==> src/rtl/uart_pkg.sv <==
// ============================================================================
// Module   : uart_pkg
// Brief    : Shared UART controller types, status widths and helpers
// Revision : 1.0 - initial release
// ============================================================================
`default_nettype none

package uart_pkg;

    typedef enum logic [1:0] {
        ST_IDLE   = 2'd0,
        ST_ACTIVE = 2'd1,
        ST_DRAIN  = 2'd2
    } uartState_t;

    localparam int c_DATA_W     = 8;
    localparam int c_ERR_CNT_W  = 8;
    localparam int c_IDLE_CNT_W = 16;

    function automatic logic [c_ERR_CNT_W-1:0] satInc(input logic [c_ERR_CNT_W-1:0] value);
        return (&value) ? value : value + c_ERR_CNT_W'(1);
    endfunction

endpackage

`default_nettype wire

==> src/rtl/uart_sync_fifo.sv <==
// ============================================================================
// Module   : uart_sync_fifo
// Brief    : Single-clock first-word-fall-through FIFO, power-of-2 depth
// Revision : 1.0 - initial release
// ============================================================================
`default_nettype none

module uart_sync_fifo #(
    parameter int Depth = 8,
    parameter int Width = 8
) (
    input  logic                    clk,
    input  logic                    reset,
    input  logic                    pushEn,
    input  logic [Width-1:0]        pushData,
    input  logic                    popEn,
    output logic [Width-1:0]        headData,
    output logic [$clog2(Depth):0]  count,
    output logic                    full,
    output logic                    empty
);

    localparam int c_PTR_W = $clog2(Depth);
    localparam logic [c_PTR_W:0] c_FULL = (c_PTR_W+1)'(Depth);

    logic [Width-1:0]   r_mem [Depth];
    logic [c_PTR_W-1:0] r_wrPtr;
    logic [c_PTR_W-1:0] r_rdPtr;
    logic [c_PTR_W:0]   r_count;
    logic               w_push;
    logic               w_pop;

    assign empty = (r_count == '0);
    assign full  = (r_count == c_FULL);
    assign count = r_count;

    // A full FIFO still accepts a write when the head leaves in the same cycle.
    assign w_pop  = popEn && !empty;
    assign w_push = pushEn && (!full || w_pop);

    assign headData = empty ? '0 : r_mem[r_rdPtr];

    always_ff @(posedge clk) begin
        if (w_push) begin
            r_mem[r_wrPtr] <= pushData;
        end
    end

    always_ff @(posedge clk or posedge reset) begin
        if (reset) begin
            r_wrPtr <= '0;
            r_rdPtr <= '0;
            r_count <= '0;
        end else begin
            if (w_push) begin
                r_wrPtr <= r_wrPtr + c_PTR_W'(1);
            end
            if (w_pop) begin
                r_rdPtr <= r_rdPtr + c_PTR_W'(1);
            end
            case ({w_push, w_pop})
                2'b10:   r_count <= r_count + (c_PTR_W+1)'(1);
                2'b01:   r_count <= r_count - (c_PTR_W+1)'(1);
                default: r_count <= r_count;
            endcase
        end
    end

endmodule

`default_nettype wire

==> src/rtl/uart_rx_ctrl.sv <==
// ============================================================================
// Module   : uart_rx_ctrl
// Brief    : UART receive controller: enable FSM, RX FIFO, status, idle timeout
// Revision : 1.0 - initial release
// ============================================================================
`default_nettype none

module uart_rx_ctrl
    import uart_pkg::*;
#(
    parameter int Depth         = 8,
    parameter int TimeoutCycles = 160
) (
    input  logic                    clk,
    input  logic                    reset,
    input  logic                    enable,
    input  logic                    rxDone,
    input  logic                    rxErr,
    input  logic [c_DATA_W-1:0]     rxData,
    output logic [c_DATA_W-1:0]     outData,
    output logic                    outValid,
    input  logic                    outReady,
    output logic [$clog2(Depth):0]  count,
    output logic                    overrun,
    output logic [c_ERR_CNT_W-1:0]  frameErrCount,
    output logic                    idleTimeout,
    input  logic                    clearStatus
);

    localparam int c_CNT_W = $clog2(Depth) + 1;
    localparam logic [c_IDLE_CNT_W-1:0] c_TIMEOUT = c_IDLE_CNT_W'(TimeoutCycles);

    uartState_t              r_state;
    logic                    r_overrun;
    logic [c_ERR_CNT_W-1:0]  r_frameErrCnt;
    logic [c_IDLE_CNT_W-1:0] r_idleCnt;
    logic                    r_idleTimeout;

    logic w_active;
    logic w_pushReq;
    logic w_pop;
    logic w_full;
    logic w_empty;
    logic w_drop;
    logic w_errEvt;
    logic w_drainDone;

    assign w_active    = (r_state == ST_ACTIVE);
    assign w_pushReq   = w_active && rxDone && !rxErr;
    assign w_pop       = outValid && outReady;
    assign w_drop      = w_pushReq && w_full && !w_pop;
    assign w_errEvt    = w_active && rxErr;
    assign w_drainDone = w_empty || ((count == c_CNT_W'(1)) && w_pop);

    assign outValid      = !w_empty;
    assign overrun       = r_overrun;
    assign frameErrCount = r_frameErrCnt;
    assign idleTimeout   = r_idleTimeout;

    uart_sync_fifo #(
        .Depth (Depth),
        .Width (c_DATA_W)
    ) u_fifo (
        .clk      (clk),
        .reset    (reset),
        .pushEn   (w_pushReq),
        .pushData (rxData),
        .popEn    (w_pop),
        .headData (outData),
        .count    (count),
        .full     (w_full),
        .empty    (w_empty)
    );

    always_ff @(posedge clk or posedge reset) begin
        if (reset) begin
            r_state       <= ST_IDLE;
            r_overrun     <= 1'b0;
            r_frameErrCnt <= '0;
            r_idleCnt     <= '0;
            r_idleTimeout <= 1'b0;
        end else begin
            unique case (r_state)
                ST_IDLE: begin
                    if (enable) begin
                        r_state <= ST_ACTIVE;
                    end
                end
                ST_ACTIVE: begin
                    if (!enable) begin
                        r_state <= ST_DRAIN;
                    end
                end
                ST_DRAIN: begin
                    if (enable) begin
                        r_state <= ST_ACTIVE;
                    end else if (w_drainDone) begin
                        r_state <= ST_IDLE;
                    end
                end
                default: r_state <= ST_IDLE;
            endcase

            // Software clear wins over any status event landing in the same cycle.
            if (clearStatus) begin
                r_overrun     <= 1'b0;
                r_frameErrCnt <= '0;
            end else begin
                if (w_drop) begin
                    r_overrun <= 1'b1;
                end
                if (w_errEvt) begin
                    r_frameErrCnt <= satInc(r_frameErrCnt);
                end
            end

            // Counter parks at the threshold so each idle period yields one pulse.
            if (w_pushReq || w_empty) begin
                r_idleCnt     <= '0;
                r_idleTimeout <= 1'b0;
            end else if (w_active && (r_idleCnt != c_TIMEOUT)) begin
                r_idleCnt     <= r_idleCnt + c_IDLE_CNT_W'(1);
                r_idleTimeout <= ((r_idleCnt + c_IDLE_CNT_W'(1)) == c_TIMEOUT);
            end else begin
                r_idleTimeout <= 1'b0;
            end
        end
    end

endmodule

`default_nettype wire

==> config.mk <==
export PLATFORM = asap7
export DESIGN_NAME = uart_rx_ctrl
export DESIGN_NICKNAME = d
export VERILOG_FILES = /design/src/rtl/uart_pkg.sv /design/src/rtl/uart_sync_fifo.sv /design/src/rtl/uart_rx_ctrl.sv
export SDC_FILE = /design/constraint.sdc
export NUM_CORES = 1
export LEC_CHECK = 0
export BUFFER_PORTS_ARGS = -buffer_cell BUFx2_ASAP7_75t_R
export CAP_MARGIN = 30
export CORE_ASPECT_RATIO = 0.8
export CORE_MARGIN = 2
export CORE_UTILIZATION = 37
export CORNER = TC
export DETAILED_ROUTE_END_ITERATION = 8
export PLACE_DENSITY = 0.66
export SLEW_MARGIN = 20
export SYNTH_ARGS = -nofsm -noshare
export SYNTH_HDL_FRONTEND = slang
export SYNTH_HIERARCHICAL = 1
export SYNTH_MINIMUM_KEEP_SIZE = 0
export SYNTH_SLANG_ARGS = --single-unit
==> constraint.sdc <==
# times in ps, capacitances in fF
create_clock -name clk -period 600 [get_ports clk]
set_input_delay 120 -clock clk [delete_from_list [all_inputs] [get_ports clk]]
set_output_delay 120 -clock clk [all_outputs]
set_load 5 [all_outputs]
==> flow_metrics.py, run 1 <==
metrics = {
    "worst_setup_path": {
        "worstPathRequired_ps": 480,
        "critPathMaxStageDelay_ps": 115,
        "worstSetupStartpointType": "flop",
        "cp-end-kind": "output port",
        "worstRegToRegCells": 9,
        "critical_path_arrival_ps": 365,
        "worstSetupPathType": "flop to output port",
        "cp_slowest_cell": "DFFASRHQNx1",
        "path_cells": "NOR2x1 > AOI22x1 > OA211x2 > BUFx2",
        "worstPathMaxFanout": 10,
    },
    "drt": {
        "drc": 0,
        "ant_nets": 0,
        "drt_iter0_drc": 149,
        "wl_per_cell_um": 2.032,
        "wl_um": 1528,
        "routed_via_density": 7.063,
        "first_pass_iters": 2,
        "num_vias": 5311,
    },
    "global_routing": {
        "grt_max_degree": 42,
        "grt_pass1_vias": 4969,
        "grt_pass1_wl_um": 2468,
        "grt_overflow": 0,
        "track_usage": 0.05463,
    },
    "clock_network": {
        "cts_tree": "done",
        "cts_hold_buf": 0,
        "clock_sinks": 102,
        "cts_htree_levels": 3,
        "cts_buffers": 9,
        "clk_path_buf_depth": 2,
        "clk-insertion-delay-late_ps": 70,
        "postCtsSetupBuffers": 0,
        "clkSlewWorstSetupHoldPaths_ps": 33,
        "post_cts_resized": 0,
        "root_buffer": "BUFx4",
    },
    "cells_and_area": {
        "seq_area_um2": 33.07,
        "fillers": 1015,
        "drive_gt1_frac": 0.2903,
        "final_common_cell": "INVx1",
        "multi_input_area_um2": 38.59,
        "area_growth_pct": 9.339,
        "antenna_cells": 0,
        "layout_common_cells": "83 x INVx1, 70 x AND3x1, 64 x DFFHQNx1",
        "fin_cells": 752,
        "fin_util": 0.4177,
        "nets": 669,
    },
    "yosys": {
        "ys_seq_area_frac": 0.4211,
        "ys.flop_type": "DFFHQNx1",
        "yosysWarnings": 33,
        "ys_seq_elements": 102,
        "netlist_area_um2": 78.53,
        "synth.distinct_cells": 43,
        "ys_async_sr_fraction": 0.3725,
        "synthCells": 595,
        "syn_avg_cell_area_um2": 0.1320,
    },
    "placed_design": {
        "numPortBuffers": 37,
        "hpwlAfterDp_um": 1093,
        "dpl.cell_count": 734,
        "gp_congestion": 0.5645,
    },
    "power": {
        "power_uw": 956.3,
        "peakVddDrop_mv": 5.405,
        "leakagePower_uw": 0.06868,
        "power_density_mw_per_mm2": 11140,
    },
    "worst_hold_path": {
        "hold_path.class": "input pin to flop",
        "hold_depth": 2,
    },
    "floorplanning": {
        "dieArea_um2": 345.5,
        "io_pins": 38,
        "die_x_um": 20.29,
        "fp.dieH_um": 17.03,
        "start_util": 0.3820,
        "core_um2": 205.6,
        "rows": 47,
    },
    "timing": {
        "setup_violations": 0,
        "period_minus_slack_ps": 485.3,
        "worst_pin_slew_ps": 184.2,
        "fin_worst_skew_ps": 6.479,
        "whs_ps": 56.29,
        "max-slew-margin-rel": 0.4244,
        "hold_viol": 0,
        "drv_slew": 0,
        "period_share": 0.8088,
        "fin_tns_setup_ps": 0,
        "rsz0062_at_grt": "false",
        "fmax_mhz": 2061,
    },
    "status": {
        "status": "complete, no violations",
    },
    "run": {
        "cap_violations": 0,
    },
}
[critical path, delay by kind of cell, from the launching register on]
family | cells | cell delay, ps
flops | 1 | 115
compound gates | 2 | 76
buf+inv | 1 | 29
simple gates | 1 | 72
[Yosys cell counts, types with 2 or more instances]
library cell  number  area [um2]
AND2x2            43       3.762
AOI22x1            9       1.312
XNOR2x2            7       1.123
OR5x1              5      0.5832
BUFx6f             3      0.4374
NAND2x2            7       1.021
DFFHQNx1          64       18.66
OR4x1              9      0.9185
AND5x1             2      0.2333
NOR2x1             7      0.6124
INVx1             83       3.630
OA211x2           21       2.449
OA31x2             2      0.4374
TIEHIx1            2     0.08748
BUFx12f            3      0.7873
AO21x2            20       2.041
AOI21x1           12       1.400
BUFx2             16       1.166
DFFASRHQNx1       38       14.41
OR3x1             10      0.8748
OR2x2              4      0.3499
OA21x2            13       1.327
XOR2x2             6      0.9623
AND3x1            70       6.124
NAND2x1           28       2.449
AND4x1             8      0.8165
OAI21x1           16       1.866
BUFx3              8      0.6998
AO21x1            63       5.511
AND2x6             3      0.5249
[path summary, 6_finish.rpt]
path | start | endpoint | slack [ps]
worst max-delay path | u_fifo/r_rdPtr[2] | outData[7] | 115
worst min-delay path | enable | r_state[1] | 56
worst max register to register | u_fifo/count[2] | u_fifo/r_mem[6][1] | 144
worst min register to register | u_fifo/r_mem[1][6] | u_fifo/r_mem[1][6] | 64
max in group asynchronous | reset | r_idleCnt[12] | 474
min in group asynchronous | reset | idleTimeout | 60
[sequential cells by signal, summed over array words and instances (netlist names)]
signal / flops
r_state: 2
idleTimeout: 1
u_fifo/count: 4
r_idleCnt: 16
overrun: 1
u_fifo/r_rdPtr: 3
u_fifo/r_mem: 64
frameErrCount: 8
u_fifo/r_wrPtr: 3
[through the flow]
step / area, um2 / setup WS [ps]
CTS: 85.57 / 113.2
detailed placement: 82.62 / 130.8
global route: 85.86 / 97.92
finish: 85.86 / 114.7
global placement: 82.62 / 141.9
floorplan: 80.10 / 166.2
[logic make-up after synthesis]
logic type / Yosys count / share of synthesized area
compound gates: 159 / 0.2135
xor+xnor: 14 / 0.02878
fa+ha+maj: 1 / 0.002599
buf+inv: 114 / 0.08633
flops: 102 / 0.4211
other cells: 2 / 0.001114
simple gates: 203 / 0.2466
[power breakdown]
part	internal, uW	switching (uW)	total, uW
registers	309	60.9	369
clock network	66.8	77.2	144
logic	210	233	443
[final cells by class]
cell class | count | area share
Tap cell | 94 | 0.03192
Clock buffer | 11 | 0.02089
Multi-Input combinational cell | 377 | 0.4495
Tie cell | 38 | 0.01936
Timing Repair Buffer | 41 | 0.03685
Sequential cell | 102 | 0.3851
Clock inverter | 5 | 0.01341
Inverter | 84 | 0.04296
[routing by layer]
layer / part of all wire / wire length, um / up-vias / track usage
M7: 0 / 0 / - / 0
M6: 0 / 0 / 0 / 0
M5: 0.031 / 47 / 2 / 0.01502
M4: 0.072 / 110 / 47 / 0.01459
M3: 0.50 / 768 / 254 / 0.1112
M2: 0.39 / 601 / 2925 / 0.1237
M1: - / - / 2083 / -
(Power assumes the default switching activity.)
==> run 2: changes to the inputs <==
--- a/config.mk
+++ b/config.mk
@@ -5,6 +5,7 @@
 export SDC_FILE = /design/constraint.sdc
 export NUM_CORES = 1
 export LEC_CHECK = 0
+export ABC_AREA = 1
 export BUFFER_PORTS_ARGS = -buffer_cell BUFx2_ASAP7_75t_R
 export CAP_MARGIN = 30
 export CORE_ASPECT_RATIO = 0.8
@@ -12,7 +13,7 @@
 export CORE_UTILIZATION = 37
 export CORNER = TC
 export DETAILED_ROUTE_END_ITERATION = 8
-export PLACE_DENSITY = 0.66
+export PLACE_DENSITY = 0.68
 export SLEW_MARGIN = 20
 export SYNTH_ARGS = -nofsm -noshare
 export SYNTH_HDL_FRONTEND = slang
==> constraint.sdc (replaced) <==
# times in ps, capacitances in fF
create_clock -name clk -period 430 [get_ports clk]
set_input_delay 86 -clock clk [delete_from_list [all_inputs] [get_ports clk]]
set_output_delay 86 -clock clk [all_outputs]
set_load 5 [all_outputs]
==> flow_metrics.py, run 2 <==
metrics = {
    "timing": {
        "max-slew-margin-rel": 0.4930,
        "whs_ps": 20.28,
        "fin_worst_skew_ps": 5.277,
        "fmax_mhz": 2431,
        "fin_tns_setup_ps": 0,
        "period_minus_slack_ps": 411.3,
        "worst_pin_slew_ps": 162.2,
        "rsz0062_at_grt": "false",
        "period_share": 0.9565,
        "drv_slew": 0,
        "hold_viol": 0,
        "setup_violations": 0,
    },
    "cells_and_area": {
        "area_growth_pct": 9.059,
        "largest_register": "u_fifo/r_mem",
        "antenna_cells": 0,
        "largest_reg_flops": 64,
        "final_common_cell": "OAI21x1",
        "nets": 765,
        "seq_area_um2": 33.07,
        "fillers": 1126,
        "fin_util": 0.4122,
        "layout_common_cells": "124 x OAI21x1, 110 x INVx1, 87 x AO21x1",
        "multi_input_area_um2": 45.24,
        "drive_gt1_frac": 0.1578,
    },
    "drt": {
        "wl_um": 1633,
        "num_vias": 5851,
        "ant_nets": 0,
        "first_pass_iters": 2,
        "routed_via_density": 6.851,
        "m2_length_um": 687,
        "drc": 0,
        "drt_iter0_drc": 130,
        "m3_length_um": 808,
        "wl_per_cell_um": 1.912,
        "dr_wl_m4_um": 93,
    },
    "clock_network": {
        "clock_sinks": 102,
        "clk-insertion-delay-late_ps": 70,
        "cts_htree_levels": 3,
        "cts_hold_buf": 0,
        "cts_tree": "done",
        "root_buffer": "BUFx4",
        "clkSlewWorstSetupHoldPaths_ps": 34,
        "cts_buffers": 9,
        "clk_path_buf_depth": 2,
    },
    "yosys": {
        "yosysWarnings": 33,
        "ys_async_sr_fraction": 0.3725,
        "ys_seq_area_frac": 0.3798,
        "synth_top_area_share": 0.2143,
        "synth-simple-area-share": 0.1979,
        "ys.flop_type": "DFFHQNx1",
        "synthCells": 688,
        "synth_common_cells": "124 x OAI21x1, 112 x INVx1, 87 x AO21x1",
        "synth-adder-area-share": 0.002344,
        "ys_seq_elements": 102,
        "synthXorXnorAreaFrac": 0.02395,
        "synth.most_common_cell": "OAI21x1",
        "synthTopCellsByArea": "DFFHQNx1 21%, OAI21x1 17%, DFFASRHQNx1 17%",
        "netlist_area_um2": 87.07,
        "syn_avg_cell_area_um2": 0.1266,
        "synth_comb_area_leader": "compound AO/OA/AOI/OAI gates",
        "synth-compound-area-share": 0.2954,
        "yosysTopAreaCell": "DFFHQNx1",
        "synth.distinct_cells": 38,
    },
    "power": {
        "p_comb_frac": 0.528,
        "power_density_mw_per_mm2": 15060,
        "pwr-share-clk": 0.118,
        "peakVddDrop_mv": 3.820,
        "leakagePower_uw": 0.06930,
        "swShare": 0.4557,
        "sequentialPowerShare": 0.353,
        "p_sw_uw": 651.8,
        "internal_power_uw": 778.6,
    },
    "floorplanning": {
        "start_util": 0.3780,
        "rows": 50,
        "dieArea_um2": 374.8,
        "io_pins": 38,
        "core_um2": 230.4,
        "fp.dieH_um": 17.72,
        "die_x_um": 21.15,
    },
    "global_routing": {
        "grt_max_degree": 35,
        "grt_overflow": 0,
        "grt_pass1_wl_um": 2630,
        "track_usage": 0.05271,
        "grt_pass1_vias": 5274,
    },
    "run": {
        "cap_violations": 0,
    },
    "worst_setup_path": {
        "path_common_cell": "AO21x1",
        "critical_path_buf_inv_count": 2,
        "critPathMaxStageDelay_ps": 77,
        "critPathTopFamily": "flip-flops",
        "worstPathRequired_ps": 344,
        "path_cells": "BUFx6f > AO21x1 > AO21x1 > NAND2x1 > OAI21x1 > NOR2x1 > BUFx2",
        "critical_path_arrival_ps": 325,
        "worstPathMaxFanout": 34,
        "worstSetupStartpointType": "flop",
        "cp_slowest_cell": "DFFASRHQNx1",
        "worstSetupPathType": "flop to output port",
        "cp-end-kind": "output port",
    },
    "status": {
        "status": "complete, no violations",
    },
    "placed_design": {
        "numPortBuffers": 37,
        "gp_congestion": 0.5295,
        "hpwlAfterDp_um": 1170,
    },
    "worst_hold_path": {
        "hold_path.class": "input pin to flop",
    },
}
## run 2: changes by cell type in the layout (fill, tap and decap cells not counted), moves of 16 or more
cell     previous run  this run
AND2x2             43        10
OA211x2            21         1
OR3x1              10        26
AND3x1             70        15
AO21x1             63        87
NAND2x1            28        51
NOR2x1              7        41
AO21x2             20         1
INVx1              83       110
OAI21x1            16       124
## run 2: path summary, 6_finish.rpt
kind	cells past startpoint	startpoint	to	slack (ps)
worst max-delay path	7	u_fifo/r_rdPtr[0]	outData[2]	19
worst min-delay path	2	enable	r_state[1]	20
worst max register to register	9	u_fifo/count[3]	u_fifo/r_mem[0][1]	36
worst min register to register	1	frameErrCount[6]	frameErrCount[6]	57
max in group asynchronous	4	reset	r_idleCnt[1]	303
min in group asynchronous	2	reset	u_fifo/r_wrPtr[1]	33
## run 2: metal layers
| metal | vias up | share of wire | GRT usage |
|---|---|---|---|
| M3 | 223 | 0.49 | 0.1067 |
| M5 | 0 | 0.026 | 0.01431 |
| M7 | - | 0 | 0 |
| M4 | 49 | 0.057 | 0.01260 |
| M2 | 3269 | 0.42 | 0.1213 |
| M1 | 2310 | - | - |
| M6 | 0 | 0 | 0 |
## run 2: area by class of cell
class,count,share of cell area
clock buffers,9,0.009673
clock inverters,7,0.01796
inverters,117,0.05573
multi-input cells,430,0.4764
flip-flops and latches,102,0.3482
well taps,100,0.03071
tie cells,38,0.01750
repair buffers,51,0.04376
## run 2: per-stage QoR
stage          setup slack (ps)  cell area [um2]  instances  total power (uW)
6_report                  18.70            94.96        854              1431
3_3_place_gp              50.25            91.77        834              1266
2_1_floorplan             35.93            88.65        724              1171
4_1_cts                   3.118            94.41        850              1431
3_5_place_dp              47.34            91.77        834              1268
5_1_grt                   4.009            94.96        854              1487
## run 2: cells by family (layout without fill, tap and decap cells)
family / Yosys count / after routing
adder cells (fa/ha/maj): 1 / 1
AO/OA/AOI/OAI: 241 / 241
AND/OR/NAND/NOR: 175 / 175
XOR/XNOR: 13 / 13
buffers and inverters: 154 / 184
other: 2 / 38
flip-flops: 102 / 102
## run 2: power groups by stage
| stage | Clock, uW | Sequential [uW] | Combinational, uW |
|---|---|---|---|
| floorplan | 0 | 503 | 668 |
| global placement | 0 | 516 | 750 |
| detailed placement | 0 | 517 | 752 |
| CTS | 172 | 505 | 754 |
| global route | 179 | 513 | 795 |
| finish | 169 | 506 | 755 |
## run 2: timing repair
item | CTS | global route
setup buffers | 0 | 2
gates resized for setup | 1 | 6
gates cloned | 0 | 0
setup endpoints to repair | 6 | 8
==> run 3: changes to the inputs <==
--- a/config.mk
+++ b/config.mk
@@ -10,10 +10,10 @@
 export CAP_MARGIN = 30
 export CORE_ASPECT_RATIO = 0.8
 export CORE_MARGIN = 2
-export CORE_UTILIZATION = 37
+export CORE_UTILIZATION = 25
 export CORNER = TC
 export DETAILED_ROUTE_END_ITERATION = 8
-export PLACE_DENSITY = 0.68
+export PLACE_DENSITY = 0.54
 export SLEW_MARGIN = 20
 export SYNTH_ARGS = -nofsm -noshare
 export SYNTH_HDL_FRONTEND = slang
==> flow_metrics.py, run 3 (synthesized netlist as in run 2, its figures left out) <==
metrics = {
    "power": {
        "p_comb_frac": 0.531,
        "pwr-share-clk": 0.118,
        "power_uw": 1428,
        "peakVddDrop_mv": 4.474,
        "power_density_mw_per_mm2": 14970,
        "internal_power_uw": 775.0,
        "leakagePower_uw": 0.06917,
        "swShare": 0.4572,
        "p_sw_uw": 652.8,
        "sequentialPowerShare": 0.351,
    },
    "run": {
        "cap_violations": 0,
    },
    "global_routing": {
        "grt_max_degree": 35,
        "grt_pass1_vias": 5295,
        "grt_pass1_wl_um": 2822,
        "track_usage": 0.04277,
        "grt_overflow": 0,
    },
    "worst_setup_path": {
        "path_common_cell": "AO21x1",
        "cp_slowest_cell": "DFFASRHQNx1",
        "cp-endpoint": "outData[5]",
        "critical_path_arrival_ps": 325,
        "cp-startpoint": "u_fifo/r_rdPtr[0]",
        "path_cells": "BUFx5 > AO21x1 > AO21x1 > NAND2x1 > OAI21x1 > NOR2x1 > BUFx2",
        "worstSetupStartpointType": "flop",
        "worstSetupPathType": "flop to output port",
        "rrSetupSlack_ps": 53,
        "cp-end-kind": "output port",
        "regToRegEndpoint": "u_fifo/count[2]",
        "worstPathRequired_ps": 344,
        "worstRegToRegCells": 12,
        "r2r-start": "u_fifo/count[2]",
        "worstPathMaxFanout": 34,
        "critPathMaxStageDelay_ps": 67,
    },
    "floorplanning": {
        "dieArea_um2": 514.5,
        "fp.dieH_um": 20.69,
        "io_pins": 38,
        "core_um2": 342.4,
        "rows": 61,
        "die_x_um": 24.87,
        "start_util": 0.2543,
    },
    "drt": {
        "wl_per_cell_um": 2.062,
        "first_pass_iters": 3,
        "num_vias": 5716,
        "drc": 0,
        "routed_via_density": 6.540,
        "wl_um": 1802,
        "drt_iter0_drc": 101,
        "ant_nets": 0,
    },
    "timing": {
        "period_minus_slack_ps": 410.7,
        "period_share": 0.9552,
        "max-slew-margin-rel": 0.5094,
        "hold_viol": 0,
        "worst_pin_slew_ps": 157.0,
        "rsz0062_at_grt": "false",
        "fmax_mhz": 2435,
        "fin_worst_skew_ps": 7.217,
        "drv_slew": 0,
        "fin_tns_setup_ps": 0,
        "setup_violations": 0,
    },
    "placed_design": {
        "hpwlAfterDp_um": 1304,
        "gp_congestion": 0.5277,
        "numPortBuffers": 37,
    },
    "clock_network": {
        "cts_tree": "done",
        "cts_buffers": 9,
        "cts_htree_levels": 3,
        "postCtsSetupBuffers": 0,
        "clock_sinks": 102,
        "post_cts_resized": 1,
        "clkSlewWorstSetupHoldPaths_ps": 35,
        "clk-insertion-delay-late_ps": 71,
        "clk_path_buf_depth": 2,
        "root_buffer": "BUFx4",
        "cts_hold_buf": 0,
    },
    "cells_and_area": {
        "largest_reg_flops": 64,
        "layout_common_cells": "124 x OAI21x1, 111 x INVx1, 87 x AO21x1",
        "antenna_cells": 0,
        "largest_register": "u_fifo/r_mem",
        "area_growth_pct": 9.544,
        "drive_gt1_frac": 0.1543,
        "final_common_cell": "OAI21x1",
        "nets": 763,
    },
    "worst_hold_path": {
        "hold_path.class": "input pin to flop",
    },
    "status": {
        "status": "complete, no violations",
    },
}
[run 3: cell types whose count changed in the layout (fill, tap and decap cells not counted), sizes merged]
cell  delta
BUF      -2
[run 3: critical path: cells and delay by family (launching register included)]
| kind | cells | cell delay, ps |
|---|---|---|
| buffers and inverters | 2 | 75 |
| AO/OA/AOI/OAI | 3 | 69 |
| AND/OR/NAND/NOR | 2 | 34 |
| flip-flops | 1 | 67 |
[run 3: per-layer routing]
| metal | vias up | global-route usage | wire length, um |
|---|---|---|---|
| M5 | 0 | 0.009146 | 35 |
| M6 | 0 | 0 | 0 |
| M3 | 177 | 0.08045 | 837 |
| M2 | 3201 | 0.1081 | 830 |
| M7 | - | 0 | 0 |
| M4 | 32 | 0.01078 | 98 |
| M1 | 2306 | - | - |
[run 3: power groups by stage]
| stage | sequential, uW | clock [uW] | combinational, uW |
|---|---|---|---|
| CTS | 502 | 174 | 763 |
| detailed placement | 514 | 0 | 761 |
| finish | 501 | 169 | 758 |
| global placement | 514 | 0 | 759 |
| floorplan | 503 | 0 | 668 |
| global route | 508 | 182 | 803 |
[run 3: layout make-up]
cell class / instances / area [um2]
Inverter: 117 / 5.263
Tie cell: 38 / 1.662
Multi-Input combinational cell: 430 / 45.24
Tap cell: 122 / 3.558
Sequential cell: 102 / 33.07
Timing Repair Buffer: 49 / 4.010
Fill cell: 1524 / 247.0
Clock inverter: 7 / 1.662
Clock buffer: 9 / 0.9185
[run 3: through the flow]
step | cells | utilization | instance area, um2 | hold slack [ps] | setup slack (ps)
global route | 874 | 0.2786 | 95.38 | 11.09 | 2.180
detailed placement | 858 | 0.2707 | 92.70 | 58.07 | 52.11
floorplan | 724 | - | 88.65 | 56.09 | 35.93
finish | 874 | 0.2786 | 95.38 | 18.60 | 19.28
global placement | 856 | 0.2699 | 92.41 | 57.50 | 55.22
CTS | 874 | 0.2783 | 95.29 | 14.63 | 3.709
[run 3: worst min-delay path by stage]
stage,from,endpoint,slack (ps),cells past startpoint
finish,enable,r_state[1],19,2
global route,enable,r_state[1],11,2
CTS,enable,r_state[1],15,2
detailed placement,frameErrCount[6],frameErrCount[6],58,1
global placement,frameErrCount[6],frameErrCount[6],58,1
floorplan,frameErrCount[6],frameErrCount[6],56,1
